--- src/rtl/edge_debounce_pkg.sv ---
// Shared types and sizing helpers for the multi-channel edge debounce detector.
package edge_debounce_pkg;

    typedef enum logic [1:0] {
        EDGE_NONE = 2'b00,
        EDGE_RISE = 2'b01,
        EDGE_FALL = 2'b10,
        EDGE_BOTH = 2'b11
    } edge_mode_t;

    // Counter must hold DEBOUNCE_CYCLES-1 and never collapse to zero width.
    function automatic int cnt_width(input int cycles);
        return (cycles <= 2) ? 1 : $clog2(cycles);
    endfunction

endpackage

--- src/rtl/edge_debounce_if.sv ---
// Bundle of channel inputs and detector outputs between pads and register/irq logic.
interface edge_debounce_if #(
    parameter int WIDTH = 8
) (
    input logic clk,
    input logic n_rst
);
    import edge_debounce_pkg::*;

    logic [WIDTH-1:0]   signal;
    logic [2*WIDTH-1:0] mode;
    logic [WIDTH-1:0]   clr;
    logic [WIDTH-1:0]   filtered;
    logic [WIDTH-1:0]   pos_edge;
    logic [WIDTH-1:0]   neg_edge;
    logic [WIDTH-1:0]   pending;
    logic               irq;

    modport tester (
        input  clk, n_rst,
        output signal, mode, clr,
        input  filtered, pos_edge, neg_edge, pending, irq
    );

    modport dut (
        input  clk, n_rst,
        input  signal, mode, clr,
        output filtered, pos_edge, neg_edge, pending, irq
    );

endinterface

--- src/rtl/edge_debounce_chan.sv ---
// One channel: synchroniser, debounce counter, filtered level, edge pulses and sticky pending flag.
module edge_debounce_chan
    import edge_debounce_pkg::*;
#(
    parameter int SYNC_STAGES     = 2,
    parameter int DEBOUNCE_CYCLES = 4
) (
    input  logic       clk,
    input  logic       n_rst,
    input  logic       i_signal,
    input  logic [1:0] i_mode,
    input  logic       i_clr,
    output logic       o_filtered,
    output logic       o_pos_edge,
    output logic       o_neg_edge,
    output logic       o_pending
);

    localparam int              CNT_W   = cnt_width(DEBOUNCE_CYCLES);
    localparam logic [CNT_W-1:0] CNT_MAX = CNT_W'(DEBOUNCE_CYCLES - 1);

    logic [SYNC_STAGES-1:0] r_sync;
    logic [CNT_W-1:0]       r_cnt;
    logic                   r_filtered;
    logic                   r_pos_edge;
    logic                   r_neg_edge;
    logic                   r_pending;

    edge_mode_t w_mode;
    logic       w_sync_q;
    logic       w_differs;
    logic       w_accept;
    logic       w_rise;
    logic       w_fall;
    logic       w_set;

    assign w_mode    = edge_mode_t'(i_mode);
    assign w_sync_q  = r_sync[SYNC_STAGES-1];
    assign w_differs = (w_sync_q != r_filtered);
    assign w_accept  = w_differs && (r_cnt == CNT_MAX);
    assign w_rise    = w_accept && w_sync_q;
    assign w_fall    = w_accept && !w_sync_q;
    assign w_set     = (w_rise && (w_mode == EDGE_RISE || w_mode == EDGE_BOTH))
                    || (w_fall && (w_mode == EDGE_FALL || w_mode == EDGE_BOTH));

    always_ff @(posedge clk or negedge n_rst) begin
        if (!n_rst) begin
            r_sync     <= '0;
            r_cnt      <= '0;
            r_filtered <= 1'b0;
            r_pos_edge <= 1'b0;
            r_neg_edge <= 1'b0;
            r_pending  <= 1'b0;
        end else begin
            r_sync <= {r_sync[SYNC_STAGES-2:0], i_signal};

            // Any return to the filtered level, or an acceptance, restarts the count.
            if (!w_differs || w_accept) begin
                r_cnt <= '0;
            end else begin
                r_cnt <= r_cnt + CNT_W'(1);
            end

            if (w_accept) begin
                r_filtered <= w_sync_q;
            end

            r_pos_edge <= w_rise;
            r_neg_edge <= w_fall;

            // A new edge outranks a clear sampled on the same cycle.
            if (w_set) begin
                r_pending <= 1'b1;
            end else if (i_clr) begin
                r_pending <= 1'b0;
            end
        end
    end

    assign o_filtered = r_filtered;
    assign o_pos_edge = r_pos_edge;
    assign o_neg_edge = r_neg_edge;
    assign o_pending  = r_pending;

endmodule

--- src/rtl/edge_debounce_detector.sv ---
// WIDTH independent debounced edge-detect channels with one aggregated interrupt.
module edge_debounce_detector
    import edge_debounce_pkg::*;
#(
    parameter int WIDTH           = 8,
    parameter int SYNC_STAGES     = 2,
    parameter int DEBOUNCE_CYCLES = 4
) (
    input  logic         clk,
    input  logic         n_rst,
    edge_debounce_if.dut bus
);

    logic [WIDTH-1:0] w_filtered;
    logic [WIDTH-1:0] w_pos_edge;
    logic [WIDTH-1:0] w_neg_edge;
    logic [WIDTH-1:0] w_pending;

    for (genvar i = 0; i < WIDTH; i++) begin : g_chan
        edge_debounce_chan #(
            .SYNC_STAGES     (SYNC_STAGES),
            .DEBOUNCE_CYCLES (DEBOUNCE_CYCLES)
        ) u_chan (
            .clk        (clk),
            .n_rst      (n_rst),
            .i_signal   (bus.signal[i]),
            .i_mode     (bus.mode[2*i +: 2]),
            .i_clr      (bus.clr[i]),
            .o_filtered (w_filtered[i]),
            .o_pos_edge (w_pos_edge[i]),
            .o_neg_edge (w_neg_edge[i]),
            .o_pending  (w_pending[i])
        );
    end

    assign bus.filtered = w_filtered;
    assign bus.pos_edge = w_pos_edge;
    assign bus.neg_edge = w_neg_edge;
    assign bus.pending  = w_pending;
    assign bus.irq      = |w_pending;

endmodule

--- src/flat_wrapper.sv ---
// flat-port wrapper written by rule: the top's interface ports become plain ports
module edge_debounce_detector_flat import edge_debounce_pkg::*;
#(
    parameter int WIDTH           = 8,
    parameter int SYNC_STAGES     = 2,
    parameter int DEBOUNCE_CYCLES = 4
)
  (clk, n_rst, bus_signal, bus_mode, bus_clr, bus_filtered, bus_pos_edge, bus_neg_edge, bus_pending, bus_irq);
  edge_debounce_if #(.WIDTH(WIDTH)) bus_i (.clk(clk), .n_rst(n_rst));
  input  logic clk;
  input  logic n_rst;
  input wire logic [$bits(bus_i.signal)-1:0] bus_signal;
  input wire logic [$bits(bus_i.mode)-1:0] bus_mode;
  input wire logic [$bits(bus_i.clr)-1:0] bus_clr;
  output wire logic [$bits(bus_i.filtered)-1:0] bus_filtered;
  output wire logic [$bits(bus_i.pos_edge)-1:0] bus_pos_edge;
  output wire logic [$bits(bus_i.neg_edge)-1:0] bus_neg_edge;
  output wire logic [$bits(bus_i.pending)-1:0] bus_pending;
  output wire logic [$bits(bus_i.irq)-1:0] bus_irq;
  assign bus_i.signal = bus_signal;
  assign bus_i.mode = bus_mode;
  assign bus_i.clr = bus_clr;
  assign bus_filtered = bus_i.filtered;
  assign bus_pos_edge = bus_i.pos_edge;
  assign bus_neg_edge = bus_i.neg_edge;
  assign bus_pending = bus_i.pending;
  assign bus_irq = bus_i.irq;
  edge_debounce_detector #(.WIDTH(WIDTH), .SYNC_STAGES(SYNC_STAGES), .DEBOUNCE_CYCLES(DEBOUNCE_CYCLES)) u_core (.clk(clk), .n_rst(n_rst), .bus(bus_i));
endmodule
--- config.mk ---
export PLATFORM = asap7
export DESIGN_NAME = edge_debounce_detector_flat
export DESIGN_NICKNAME = d
export VERILOG_FILES = /design/src/rtl/edge_debounce_pkg.sv /design/src/rtl/edge_debounce_if.sv /design/src/rtl/edge_debounce_chan.sv /design/src/rtl/edge_debounce_detector.sv /design/src/flat_wrapper.sv
export SDC_FILE = /design/constraint.sdc
export NUM_CORES = 1
export LEC_CHECK = 0
export ABC_AREA = 1
export BUFFER_PORTS_ARGS = -buffer_cell BUFx2_ASAP7_75t_R
export CORE_ASPECT_RATIO = 0.75
export CORE_UTILIZATION = 55
export CORNER = BC
export DETAILED_ROUTE_END_ITERATION = 8
export PLACE_DENSITY = 0.82
export SYNTH_ARGS = -nofsm -noshare
export SYNTH_HDL_FRONTEND = slang
export SYNTH_HIERARCHICAL = 1
export SYNTH_MINIMUM_KEEP_SIZE = 0
export SYNTH_SLANG_ARGS = --single-unit
--- constraint.sdc ---
# times in ps, capacitances in fF
create_clock -name clk -period 179 [get_ports clk]
set_input_delay 17.9 -clock clk [delete_from_list [all_inputs] [get_ports clk]]
set_output_delay 17.9 -clock clk [all_outputs]
set_load 10 [all_outputs]
== After elaboration in Yosys (flattened, before gate mapping) ==
Cells that the tools add are included.

* Flip-flop bits (word level): 64
* Output and inout bits: 33

* Add/subtract/negate cells: 8
* Reductions and logical operators: 97
* Equality and inequality tests: 40
* Muxes and demuxes: 24

{| class="wikitable"
|+ Operator list
! operator !! count
|-
| equality test 2 bit (second input constant) || 24
|-
| logical AND 1 bit || 40
|-
| logical OR 1 bit || 32
|-
| adder 2 x 1 -> 2 bit (second input constant) || 8
|-
| equality test 2 x 1 -> 1 bit (second input constant) || 8
|-
| logical NOT 1 bit || 16
|-
| two-way mux 1 bit || 16
|-
| two-way mux 2 bit || 8
|-
| nonzero test 2 bit || 8
|-
| != test 1 bit || 8
|-
| OR reduction 8 bit || 1
|}

== Depth between registers and ports, before layout ==
Gate-level depths: netlist (run 1).

* Depth in word-level cells: 6
* Depth in mapped cells: 5

== By module ==
Netlist (run 1), hierarchy kept.

{| class="wikitable"
|+ By module, submodules not included
! module !! times used !! cells each !! area each (µm²) !! sequential area each (µm²)
|-
| edge_debounce_chan || 8 || 33 || 5.016 || 3.033
|-
| edge_debounce_detector || 1 || 7 || 0.729 || 0.000
|}

== Worst setup path before layout (run 1) ==
Ideal clock, no wire load.

* Path kind: register to output
* Start: register u_core.g_chan[0].u_chan.r_pending
* End: output port bus_irq
* Cell stages (with the launch flop): 5
* Arrival: 135.5 ps
* Buffers on the path: 0
* Setup slack: 25.6 ps
* Cell sequence: DFFASRHQNx1 -> INVx1 -> NOR2x1 -> AND2x4 -> NAND2x2

* Cells in the longest elaborated chain, start to end: 1

{| class="wikitable"
|+ Ends and longest elaborated chain
! element !! line !! source
|-
| from (decl) || edge_debounce_chan.sv:27 || <nowiki>logic r_pending;</nowiki>
|-
| from (signal assigned) || edge_debounce_chan.sv:53 || <nowiki>r_pending <= 1'b0;</nowiki>
|-
| from (signal assigned) || edge_debounce_chan.sv:73 || <nowiki>r_pending <= 1'b1;</nowiki>
|-
| from (signal assigned) || edge_debounce_chan.sv:75 || <nowiki>r_pending <= 1'b0;</nowiki>
|-
| OR reduction 8 bit || edge_debounce_detector.sv:40 || <nowiki>assign bus.irq = |w_pending;</nowiki>
|-
| to (decl) || flat_wrapper.sv:19 || <nowiki>output wire logic [$bits(bus_i.irq)-1:0] bus_irq;</nowiki>
|}

Every way passes these cells.

== Final worst setup path (run 1) ==
* Start: register u_core.g_chan[3].u_chan.r_pending
* End: output port bus_irq

* Cells in the longest elaborated chain, start to end: 1

{| class="wikitable"
|+ Ends and longest elaborated chain
! element !! line
|-
| from (decl) || edge_debounce_chan.sv:27
|-
| from (signal assigned) || edge_debounce_chan.sv:53
|-
| from (signal assigned) || edge_debounce_chan.sv:73
|-
| from (signal assigned) || edge_debounce_chan.sv:75
|-
| OR reduction 8 bit || edge_debounce_detector.sv:40
|}

Every way passes these cells.

==> load_flow_metrics.sql, run 1 <==
INSERT INTO impl_metrics (metric_group, metric, value, unit) VALUES
('min_path', 'hold_path.class', 'input pin to register', ''),
('finish', 'antenna_cells', '0', ''),
('finish', 'areaGrowthSynthToFinish', '38.6', '%'),
('floorplanning', 'pin_count', '67', ''),
('global_route', 'globalRouteTotalUtil', '8.09', '%'),
('drt', 'detail_route.vias_per_cell', '5.11', ''),
('floorplanning', 'floorplan.die.width', '12.0', 'um'),
('sta', 'fmax', '5710', 'MHz'),
('run', 'max-cap-violations', '0', ''),
('synthesis', 'synth_xor_area_share', '0', '%'),
('critical_path', 'worst-path-stages', '5', ''),
('critical_path', 'worst_path_max_delay_cell', 'DFFASRHQNx1_ASAP7_75t_R', ''),
('synthesis', 'per_instance_average_area_after_synthesis', '0.151', 'um^2'),
('sta', 'totalNegativeSetupSlack', '0', 'ps'),
('drt', 'num_vias', '2715', ''),
('pwr', 'power.clock.fraction', '19.4', '%'),
('floorplanning', 'core.rowCount', '27', ''),
('sta', 'layout_min_cycle_time', '175', 'ps'),
('placement', 'dp_hpwl', '515', 'um'),
('finish', 'final_net_count', '506', ''),
('pwr', 'power_report.internal_total', '0.00114', 'W'),
('sta', 'finClkSkew', '4.29', 'ps'),
('pwr', 'power_per_cell_area', '36300', 'nW/um^2'),
('pwr', 'share_seq_of_total_power', '36.7', '%'),
('critical_path', 'critical_path_peak_fanout', '2', ''),
('global_route', 'pin_count_of_the_biggest_net_entering_global_routing', '30', ''),
('drt', 'drt_pass1_iterations', '4', ''),
('placement', 'routabilityCongestion', '0.545', ''),
('drt', 'first_iter_violations', '35', ''),
('drt', 'wire_per_inst', '1.30', 'um'),
('finish', 'core_util_final', '78.6', '%'),
('clocking', 'cts-buffers-inserted', '9', ''),
('pwr', 'leakagePower', '27.8', 'nW'),
('critical_path', 'cp.arrival', '157', 'ps'),
('drt', 'wirelength', '692', 'um'),
('finish', 'post-route-cell-area', '56.6', 'um^2'),
('synthesis', 'synth_fa_ha_area_share', '0', '%'),
('critical_path', 'timing_worst_setup_path_type', 'register to output port', ''),
('pwr', 'comb_power_share', '44.0', '%'),
('outcome', 'run_status', 'complete, no violations', ''),
('critical_path', 'worst_ep_required_time', '161', 'ps'),
('sta', 'final-setup-viol-count', '0', ''),
('critical_path', 'endpoint', 'bus_irq', ''),
('synthesis', 'synth_largest_type_area_fraction', '59.4', '%'),
('global_route', 'wire_length_of_the_first_global_routing_pass', '1.15', 'mm'),
('drt', 'dr_drc_count', '0', ''),
('synthesis', 'synth-simple-area-share', '25.8', '%'),
('drt', 'drtAntennaViolNets', '0', ''),
('finish', 'fill_cells', '350', ''),
('global_route', 'first_global_vias', '2739', ''),
('min_path', 'hp-start', 'bus_mode[8]', ''),
('finish', 'final_layout_size_suffix_gt1_share', '42.1', '%'),
('critical_path', 'setup.worst_path.end_class', 'output port', ''),
('critical_path', 'critical_path.top_delay_family', 'flip-flops', ''),
('sta', 'timing_worst_slew_pin_value', '66.3', 'ps'),
('critical_path', 'cp_cell_sequence', 'INVx1 > NOR2x1 > AND2x2 > NAND2x2 > BUFx6f', ''),
('floorplanning', 'chipHeight', '9.46', 'um'),
('synthesis', 'synth-seq-cells', '64', ''),
('synthesis', 'synth-seq-area-share', '59.4', '%'),
('synthesis', 'synth_comb_area_leader', 'simple AND/OR/NAND/NOR gates', ''),
('synthesis', 'synth_largest_area_cell', 'DFFASRHQNx1_ASAP7_75t_R', ''),
('floorplanning', 'start_util', '56.7', '%'),
('placement', 'dpl-instance-area', '49.9', 'um^2'),
('global_route', 'globalRouteOverflowTotal', '0', ''),
('sta', 'report.final.hold_viol_count', '0', ''),
('sta', 'fin_crit_sh', '97.8', '%'),
('placement', 'port-buffer-count', '66', ''),
('critical_path', 'critical-path-max-stage-delay', '48', 'ps'),
('critical_path', 'worst_setup_path_start_kind', 'register', ''),
('critical_path', 'setup.worst_path.start', 'u_core/g_chan[3].u_chan/o_pending', ''),
('sta', 'max-slew-margin-rel', '79.3', '%');
-- per-stage QoR --
step	hold WS, ps	total power [W]	std cells	setup slack, ps
finish	3.37	0.00205	531	4.02
global placement	19.0	0.00159	449	45.0
CTS	2.17	0.00205	529	1.10
detailed placement	19.0	0.00160	449	44.0
global route	1.00	0.00212	531	-2.01
floorplan	0.997	0.00145	327	25.6
-- how the worst min path moves through the flow --
stage | endpoint | cells past startpoint
global placement | u_core/g_chan[7].u_chan/r_sync[0] | 1
CTS | u_core/g_chan[4].u_chan/o_pending | 5
detailed placement | u_core/g_chan[6].u_chan/r_sync[0] | 1
floorplan | u_core/g_chan[0].u_chan/o_filtered | 0
global route | u_core/g_chan[4].u_chan/o_pending | 5
finish | u_core/g_chan[4].u_chan/o_pending | 5
-- synthesized netlist by cell type --
cell type and instances:
AND2x2_ASAP7_75t_R 9, AND2x4_ASAP7_75t_R 1, AND3x1_ASAP7_75t_R 8, AOI21x1_ASAP7_75t_R 8, DFFASRHQNx1_ASAP7_75t_R 64, INVx1_ASAP7_75t_R 72, INVx4_ASAP7_75t_R 8, NAND2x1_ASAP7_75t_R 32
NAND2x2_ASAP7_75t_R 17, NOR2x1_ASAP7_75t_R 12, NOR2x2_ASAP7_75t_R 8, OAI21x1_ASAP7_75t_R 8, OR2x2_ASAP7_75t_R 8, OR3x1_ASAP7_75t_R 8, TIEHIx1_ASAP7_75t_R 8
-- placed cells by master, fill, tap and decap left out, drive strengths merged, types with 10 or more instances in the layout --
cell,instances
INV,83
NOR2,20
TIEHI,64
DFFASRHQN,64
AND2,10
NAND2,49
BUF,147
-- cell type report --
| type | instances | area, um^2 | share of cell area, % |
|---|---|---|---|
| Multi-Input combinational cell | 119 | 12.4 | 21.9 |
| Inverter | 80 | 3.85 | 6.80 |
| Tie cell | 64 | 2.80 | 4.94 |
| Tap cell | 54 | 1.57 | 2.78 |
| Clock inverter | 3 | 0.248 | 0.438 |
| Timing Repair Buffer | 134 | 10.0 | 17.7 |
| Sequential cell | 64 | 24.3 | 42.8 |
| Clock buffer | 13 | 1.47 | 2.60 |
-- worst min-delay path, stage by stage --
cell,delay (ps)
BUFx2_ASAP7_75t_R,10
INVx1_ASAP7_75t_R,5
OR3x1_ASAP7_75t_R,11
NAND2x1_ASAP7_75t_R,6
BUFx2_ASAP7_75t_R,12
-- registers in the layout, summed over array words and instances (netlist names) --
register	count
u_core/g_chan.u_chan/o_pending	8
u_core/g_chan.u_chan/o_filtered	8
u_core/g_chan.u_chan/r_sync	16
u_core/g_chan.u_chan/o_pos_edge	8
u_core/g_chan.u_chan/o_neg_edge	8
u_core/g_chan.u_chan/r_cnt	16
-- layer usage --
metal	GRT usage [%]	vias to the layer above	wire, um
M4	3.38	48	74
M3	16.8	164	341
M7	0	-	0
M6	0	0	0
M1	-	1098	-
M5	3.62	0	40
M2	15.9	1405	235
-- cells by family after synthesis --
group / after synthesis
buffers and inverters: 80
AOI/OAI and AO/OA: 16
and+or+nand+nor: 103
DFF: 64
other: 8
-- what timing repair did --
item                       in CTS  in global routing
pin swaps                       0                  1
hold buffers                   59                  0
setup buffers                   5                  2
gates resized for setup         2                  1
hold endpoints to repair       36                  0
cloned                          0                  0
setup endpoints to repair       1                  1
-- power by group through the flow --
stage / Sequential (W) / Clock, W / Combinational [W]
after detailed placement: 0.000769 / 0 / 0.000835
after CTS: 0.000753 / 0.000403 / 0.000894
final: 0.000753 / 0.000398 / 0.000903
after global routing: 0.000763 / 0.000417 / 0.000936
after global placement: 0.000764 / 0 / 0.000824
after floorplan: 0.000757 / 0 / 0.000694
(Power assumes the default switching activity.)
==> inputs of run 2 (changes only) <==
--- a/config.mk
+++ b/config.mk
@@ -12,6 +12,7 @@
 export CORNER = BC
 export DETAILED_ROUTE_END_ITERATION = 8
 export PLACE_DENSITY = 0.82
+export RECOVER_POWER = 25
 export SYNTH_ARGS = -nofsm -noshare
 export SYNTH_HDL_FRONTEND = slang
 export SYNTH_HIERARCHICAL = 1
==> run 2 against run 1 <==
Utilization fell by 0.12 points. Power about the same. Setup slack about the same. Non-clock buffer count unchanged. Wire length is the same. Register-to-register slack about the same. Sequential power about the same. Largest power group unchanged.
==> load_flow_metrics.sql, run 2 (synthesized netlist as in run 1, its figures left out) <==
INSERT INTO impl_metrics (metric_group, metric, value, unit) VALUES
('global_route', 'globalRouteTotalUtil', '8.09', '%'),
('clocking', 'clk_root_buffer_cell', 'BUFx2_ASAP7_75t_R', ''),
('pwr', 'power_report.internal_total', '0.00114', 'W'),
('sta', 'finClkSkew', '4.25', 'ps'),
('critical_path', 'critical_path_peak_fanout', '2', ''),
('sta', 'slew_viol_final', '0', ''),
('finish', 'post-route-cell-area', '56.5', 'um^2'),
('critical_path', 'worst_ep_required_time', '161', 'ps'),
('placement', 'dp_hpwl', '515', 'um'),
('min_path', 'hp-start', 'bus_mode[8]', ''),
('pwr', 'leakagePower', '27.7', 'nW'),
('global_route', 'globalRouteOverflowTotal', '0', ''),
('global_route', 'wire_length_of_the_first_global_routing_pass', '1.15', 'mm'),
('sta', 'rsz_0062_raised_after_global_routing', 'yes', ''),
('floorplanning', 'chipHeight', '9.46', 'um'),
('global_route', 'first_global_vias', '2739', ''),
('min_path', 'hold_path.class', 'input pin to register', ''),
('critical_path', 'setup.worst_path.end_class', 'output port', ''),
('critical_path', 'worst_setup_path_start_kind', 'register', ''),
('finish', 'fill_cells', '352', ''),
('sta', 'report.final.hold_viol_count', '0', ''),
('critical_path', 'crit_buf_inv', '2', ''),
('sta', 'max-slew-margin-rel', '69.2', '%'),
('critical_path', 'worstReg2RegStart', 'u_core/g_chan[1].u_chan/o_filtered', ''),
('sta', 'layout_min_cycle_time', '175', 'ps'),
('drt', 'num_vias', '2719', ''),
('floorplanning', 'floorplan.die.width', '12.0', 'um'),
('drt', 'wirelength', '692', 'um'),
('sta', 'fmax', '5710', 'MHz'),
('sta', 'worst_slack', '3.97', 'ps'),
('drt', 'drtAntennaViolNets', '0', ''),
('drt', 'detail_route.vias_per_cell', '5.12', ''),
('min_path', 'min_delay_worst_endpoint', 'u_core/g_chan[4].u_chan/o_pending', ''),
('critical_path', 'critical_path.top_delay_family', 'flip-flops', ''),
('drt', 'drt_pass1_iterations', '4', ''),
('floorplanning', 'core.rowCount', '27', ''),
('pwr', 'power.clock.fraction', '19.4', '%'),
('finish', 'areaGrowthSynthToFinish', '38.4', '%'),
('placement', 'place_worst_setup_slack', '44.0', 'ps'),
('floorplanning', 'floorplan.die_area', '113', 'um^2'),
('critical_path', 'capture_point_of_the_worst_reg_to_reg_path', 'u_core/g_chan[1].u_chan/o_pending', ''),
('sta', 'fin_crit_sh', '97.8', '%'),
('placement', 'dpl-instance-area', '49.9', 'um^2'),
('floorplanning', 'start_util', '56.7', '%'),
('clocking', 'clock_tree_from_tritoncts', 'built', ''),
('clocking', 'ctsHtreeMaxLevel', '3', ''),
('critical_path', 'critical-path-max-stage-delay', '48', 'ps'),
('min_path', 'holdPathStages', '5', ''),
('finish', 'antenna_cells', '0', ''),
('sta', 'timing_worst_slew_pin_value', '98.5', 'ps'),
('critical_path', 'worst_path_max_delay_cell', 'DFFASRHQNx1_ASAP7_75t_R', ''),
('critical_path', 'worstRegToRegCells', '7', ''),
('finish', 'final_common_cell', 'BUFx2_ASAP7_75t_R', ''),
('floorplanning', 'pin_count', '67', ''),
('finish', 'biggestRegsByFlops', 'u_core/g_chan.u_chan/r_cnt (16), u_core/g_chan.u_chan/r_sync (16)', ''),
('placement', 'port-buffer-count', '66', ''),
('drt', 'route.m4.wl', '76', 'um'),
('pwr', 'worst_ir_drop_vdd', '13.3', 'mV'),
('drt', 'dr_drc_count', '0', ''),
('run', 'max-cap-violations', '0', ''),
('drt', 'wire_length_on_m2', '232', 'um'),
('finish', 'multiInputGateArea', '12.4', 'um^2'),
('finish', 'layout.cells.most_common_list', '135 x BUFx2_ASAP7_75t_R, 72 x INVx1_ASAP7_75t_R, 64 x DFFASRHQNx1_ASAP7_75t_R, 64 x TIEHIx1_ASAP7_75t_R, 32 x NAND2x1_ASAP7_75t_R', ''),
('critical_path', 'cp_cell_sequence', 'INVx1 > NOR2x1 > AND2x2 > NAND2x2 > BUFx6f', ''),
('clocking', 'clk_transition_reported_paths', '24', 'ps'),
('critical_path', 'timing_worst_setup_path_type', 'register to output port', ''),
('drt', 'route.m3.wl', '342', 'um'),
('clocking', 'cts-buffers-inserted', '9', ''),
('sta', 'totalNegativeSetupSlack', '0', 'ps'),
('finish', 'final_layout_size_suffix_gt1_share', '42.1', '%'),
('placement', 'routabilityCongestion', '0.545', ''),
('pwr', 'comb_power_share', '43.9', '%'),
('drt', 'first_iter_violations', '48', ''),
('sta', 'final-setup-viol-count', '0', ''),
('clocking', 'clock_tree.buffer_depth', '2', ''),
('clocking', 'insertion_delay', '45', 'ps'),
('pwr', 'share_seq_of_total_power', '36.7', '%'),
('floorplanning', 'fp.coreArea', '72.0', 'um^2'),
('finish', 'layout.area.seq', '24.3', 'um^2'),
('finish', 'final_net_count', '506', ''),
('pwr', 'p_sw_share', '44.7', '%'),
('critical_path', 'cp.arrival', '157', 'ps'),
('drt', 'wire_per_inst', '1.30', 'um'),
('pwr', 'power_per_cell_area', '36300', 'nW/um^2'),
('outcome', 'run_status', 'complete, no violations', ''),
('clocking', 'clock-sinks', '64', ''),
('drt', 'dr.max_layer_used', 'M5', ''),
('global_route', 'pin_count_of_the_biggest_net_entering_global_routing', '30', ''),
('critical_path', 'r2r_setup_slk', '30', 'ps'),
('pwr', 'total_switching_power', '0.000917', 'W');
==> run 2: changes by cell type in the layout (fill, tap and decap cells not counted) <==
cell | previous run | this run
BUFx2_ASAP7_75t_R | 133 | 135
BUFx3_ASAP7_75t_R | 8 | 7
BUFx6f_ASAP7_75t_R | 2 | 1
==> run 2: final cells by class <==
type	count	share of cell area [%]
clock buffers	13	2.60
clock inverters	3	0.438
inverters	80	6.81
multi-input cells	119	21.9
flip-flops and latches	64	42.9
well taps	54	2.78
tie cells	64	4.95
repair buffers	134	17.6
==> run 2: how the worst max path moves through the flow <==
stage                                                 start      end  depth (start not counted)
after floorplan           u_core/g_chan[0].u_chan/o_pending  bus_irq                          4
after global placement    u_core/g_chan[0].u_chan/o_pending  bus_irq                          5
after detailed placement  u_core/g_chan[4].u_chan/o_pending  bus_irq                          5
after CTS                 u_core/g_chan[4].u_chan/o_pending  bus_irq                          5
after global routing      u_core/g_chan[5].u_chan/o_pending  bus_irq                          5
final                     u_core/g_chan[3].u_chan/o_pending  bus_irq                          5
==> run 2: metal layers <==
metal	global-route usage [%]	vias to the layer above
M1	-	1098
M2	15.9	1410
M3	16.8	163
M4	3.38	48
M5	3.62	0
M6	0	0
M7	0	-
==> run 2: metrics by stage <==
| stage | util [%] | std cells | hold WS (ps) | total power [W] |
|---|---|---|---|---|
| floorplan | - | 327 | 0.997 | 0.00145 |
| global placement | 69.3 | 449 | 19.0 | 0.00159 |
| detailed placement | 69.3 | 449 | 19.0 | 0.00160 |
| CTS | 78.3 | 529 | 2.17 | 0.00205 |
| global route | 78.5 | 531 | 1.00 | 0.00211 |
| finish | 78.5 | 531 | 3.34 | 0.00205 |
==> run 2: worst min-delay path: cells and delay by family <==
family / cells / cell delay (ps)
buffers and inverters: 3 / 27
AND/OR/NAND/NOR: 2 / 17
==> run 2: timing repair <==
item	4_1_cts	5_1_grt
setup buffers	5	2
pin swaps	0	1
endpoints found under the setup margin	1	1
hold buffers	59	0
resized for setup	2	1
endpoints found under the hold margin	36	0
==> run 2: power by group through the flow <==
stage | Combinational, W | Clock (W) | Sequential (W)
2_1_floorplan | 0.000694 | 0 | 0.000757
3_3_place_gp | 0.000824 | 0 | 0.000764
3_5_place_dp | 0.000835 | 0 | 0.000769
4_1_cts | 0.000894 | 0.000403 | 0.000753
5_1_grt | 0.000935 | 0.000417 | 0.000763
6_report | 0.000902 | 0.000398 | 0.000753
==> inputs of run 3 (changes only) <==
--- a/config.mk
+++ b/config.mk
@@ -10,6 +10,7 @@
 export CORE_ASPECT_RATIO = 0.75
 export CORE_UTILIZATION = 55
 export CORNER = BC
+export CTS_BUF_LIST = BUFx8_ASAP7_75t_R
 export DETAILED_ROUTE_END_ITERATION = 8
 export PLACE_DENSITY = 0.82
 export RECOVER_POWER = 25
==> run 3 against run 2 <==
Setup slack improved by 2.1 ps. Power rose by 3.3%. Critical path depth did not move. Clock skew fell by 0.84 ps. Critical path type unchanged. First-iteration DRC count rose by 13%. Clock power rose by 24%. Sequential share of layout area rose by 0.80 points. Via count fell by 5.1%. Sequential power rose by 0.8%. Highest routed layer unchanged. Wire length fell by 5.2%.
==> load_flow_metrics.sql, run 3 (synthesized netlist as in run 1, its figures left out) <==
INSERT INTO impl_metrics (metric_group, metric, value, unit) VALUES
('global_route', 'first_global_vias', '2572', ''),
('finish', 'antenna_cells', '0', ''),
('finish', 'final_common_cell', 'BUFx2_ASAP7_75t_R', ''),
('placement', 'dp_hpwl', '515', 'um'),
('drt', 'drt_pass1_iterations', '4', ''),
('sta', 'max-slew-margin-rel', '70.8', '%'),
('floorplanning', 'core.rowCount', '27', ''),
('sta', 'rsz_0062_raised_after_global_routing', 'no', ''),
('floorplanning', 'pin_count', '67', ''),
('clocking', 'clk_transition_reported_paths', '11', 'ps'),
('clocking', 'clock-sinks', '64', ''),
('clocking', 'clock_tree_from_tritoncts', 'built', ''),
('run', 'max-cap-violations', '0', ''),
('drt', 'wire_per_inst', '1.28', 'um'),
('finish', 'biggestRegsByFlops', 'u_core/g_chan.u_chan/r_cnt (16), u_core/g_chan.u_chan/r_sync (16)', ''),
('outcome', 'run_status', 'complete, no violations', ''),
('placement', 'port-buffer-count', '66', ''),
('clocking', 'cts-buffers-inserted', '9', ''),
('sta', 'layout_min_cycle_time', '173', 'ps'),
('placement', 'routabilityCongestion', '0.545', ''),
('floorplanning', 'chipHeight', '9.46', 'um'),
('floorplanning', 'fp.coreArea', '72.0', 'um^2'),
('drt', 'detail_route.vias_per_cell', '5.05', ''),
('critical_path', 'worst_ep_required_time', '161', 'ps'),
('floorplanning', 'floorplan.die_area', '113', 'um^2'),
('critical_path', 'critical_path_peak_fanout', '2', ''),
('pwr', 'leakagePower', '26.6', 'nW'),
('critical_path', 'timing_worst_setup_path_type', 'register to output port', ''),
('critical_path', 'setup.worst_path.end_class', 'output port', ''),
('sta', 'whs', '1.20', 'ps'),
('drt', 'num_vias', '2580', ''),
('sta', 'report.final.hold_viol_count', '0', ''),
('critical_path', 'worst_setup_path_start_kind', 'register', ''),
('clocking', 'clock_tree.buffer_depth', '2', ''),
('critical_path', 'cp.arrival', '155', 'ps'),
('sta', 'fmax', '5780', 'MHz'),
('global_route', 'globalRouteTotalUtil', '7.69', '%'),
('clocking', 'insertion_delay', '41', 'ps'),
('sta', 'slew_viol_final', '0', ''),
('floorplanning', 'start_util', '56.7', '%'),
('finish', 'final_layout_size_suffix_gt1_share', '39.6', '%'),
('sta', 'totalNegativeSetupSlack', '0', 'ps'),
('sta', 'timing_worst_slew_pin_value', '93.6', 'ps'),
('drt', 'wirelength', '656', 'um'),
('global_route', 'globalRouteOverflowTotal', '0', ''),
('clocking', 'clk_root_buffer_cell', 'BUFx8_ASAP7_75t_R', ''),
('global_route', 'wire_length_of_the_first_global_routing_pass', '1.09', 'mm'),
('drt', 'drtAntennaViolNets', '0', ''),
('drt', 'first_iter_violations', '54', ''),
('finish', 'areaGrowthSynthToFinish', '35.9', '%'),
('pwr', 'worst_ir_drop_vdd', '12.6', 'mV'),
('finish', 'final_net_count', '486', ''),
('sta', 'final-setup-viol-count', '0', ''),
('global_route', 'pin_count_of_the_biggest_net_entering_global_routing', '30', ''),
('finish', 'layout.cells.most_common_list', '112 x BUFx2_ASAP7_75t_R, 72 x INVx1_ASAP7_75t_R, 64 x DFFASRHQNx1_ASAP7_75t_R, 64 x TIEHIx1_ASAP7_75t_R, 32 x NAND2x1_ASAP7_75t_R', ''),
('drt', 'dr_drc_count', '0', ''),
('clocking', 'ctsHtreeMaxLevel', '3', ''),
('clocking', 'cts.repair_timing.setup_buffer_count', '0', ''),
('sta', 'finClkSkew', '3.41', 'ps'),
('min_path', 'hold_path.class', 'input pin to register', ''),
('sta', 'fin_crit_sh', '96.6', '%'),
('pwr', 'power_per_cell_area', '38200', 'nW/um^2'),
('floorplanning', 'floorplan.die.width', '12.0', 'um');
-- run 3: cell types whose count changed in the layout (fill, tap and decap cells not counted), sizes merged --
cell	previous run	this run
BUF	147	125
INV	83	85
-- run 3: final cells by class --
cell class / count / area (um^2)
inverter: 80 / 3.85
clock inverter: 5 / 0.365
timing repair buffer: 114 / 8.34
sequential: 64 / 24.3
clock buffer: 11 / 1.92
tap: 54 / 1.57
fill: 355 / 16.5
tie: 64 / 2.80
multi-input combinational: 119 / 12.4
-- run 3: layer usage --
metal	vias to the layer above	wire (um)	track usage (%)
M1	1058	-	-
M2	1345	227	15.6
M3	132	330	15.5
M4	45	69	4.15
M5	0	29	2.64
M6	0	0	0
M7	-	0	0
-- run 3: critical path, stage by stage (launching register included) --
cell and delay (ps):
DFFASRHQNx1_ASAP7_75t_R 45, INVx1_ASAP7_75t_R 14, NOR2x1_ASAP7_75t_R 10, AND2x4_ASAP7_75t_R 16, NAND2x2_ASAP7_75t_R 7, BUFx3_ASAP7_75t_R 21
-- run 3: final timing paths --
path                                                     from  slack, ps  depth (start not counted)                                 end
max                         u_core/g_chan[1].u_chan/o_pending          6                          5                             bus_irq
min                                              bus_mode[10]          1                          4   u_core/g_chan[5].u_chan/o_pending
max reg2reg                u_core/g_chan[1].u_chan/o_filtered         32                          7   u_core/g_chan[1].u_chan/o_pending
min reg2reg                 u_core/g_chan[5].u_chan/r_sync[0]         29                          1   u_core/g_chan[5].u_chan/r_sync[1]
max in group asynchronous                               n_rst         96                          4  u_core/g_chan[5].u_chan/o_neg_edge
min in group asynchronous                               n_rst          7                          3  u_core/g_chan[0].u_chan/o_pos_edge
-- run 3: metrics by stage --
| stage | setup WS (ps) | area (um^2) | utilization (%) | total power, W | cells |
|---|---|---|---|---|---|
| after global placement | 45.0 | 49.9 | 69.3 | 0.00159 | 449 |
| after global routing | 1.43 | 55.5 | 77.0 | 0.00218 | 511 |
| after detailed placement | 44.0 | 49.9 | 69.3 | 0.00160 | 449 |
| after CTS | 1.01 | 55.3 | 76.8 | 0.00213 | 508 |
| final | 6.04 | 55.5 | 77.0 | 0.00212 | 511 |
| after floorplan | 25.6 | 43.3 | - | 0.00145 | 327 |
-- run 3: repair_timing --
item / in CTS / in global routing
hold buffers: 43 / 3
hold endpoints to repair: 36 / 3
resized for setup: 0 / 1
setup endpoints to repair: 0 / 1
-- run 3: report_power, final --
| group | internal (W) | total, W | switching, W |
|---|---|---|---|
| sequential | 0.000616 | 0.000759 | 0.000143 |
| clock | 0.000289 | 0.000495 | 0.000206 |
| combinational | 0.000298 | 0.000867 | 0.000569 |
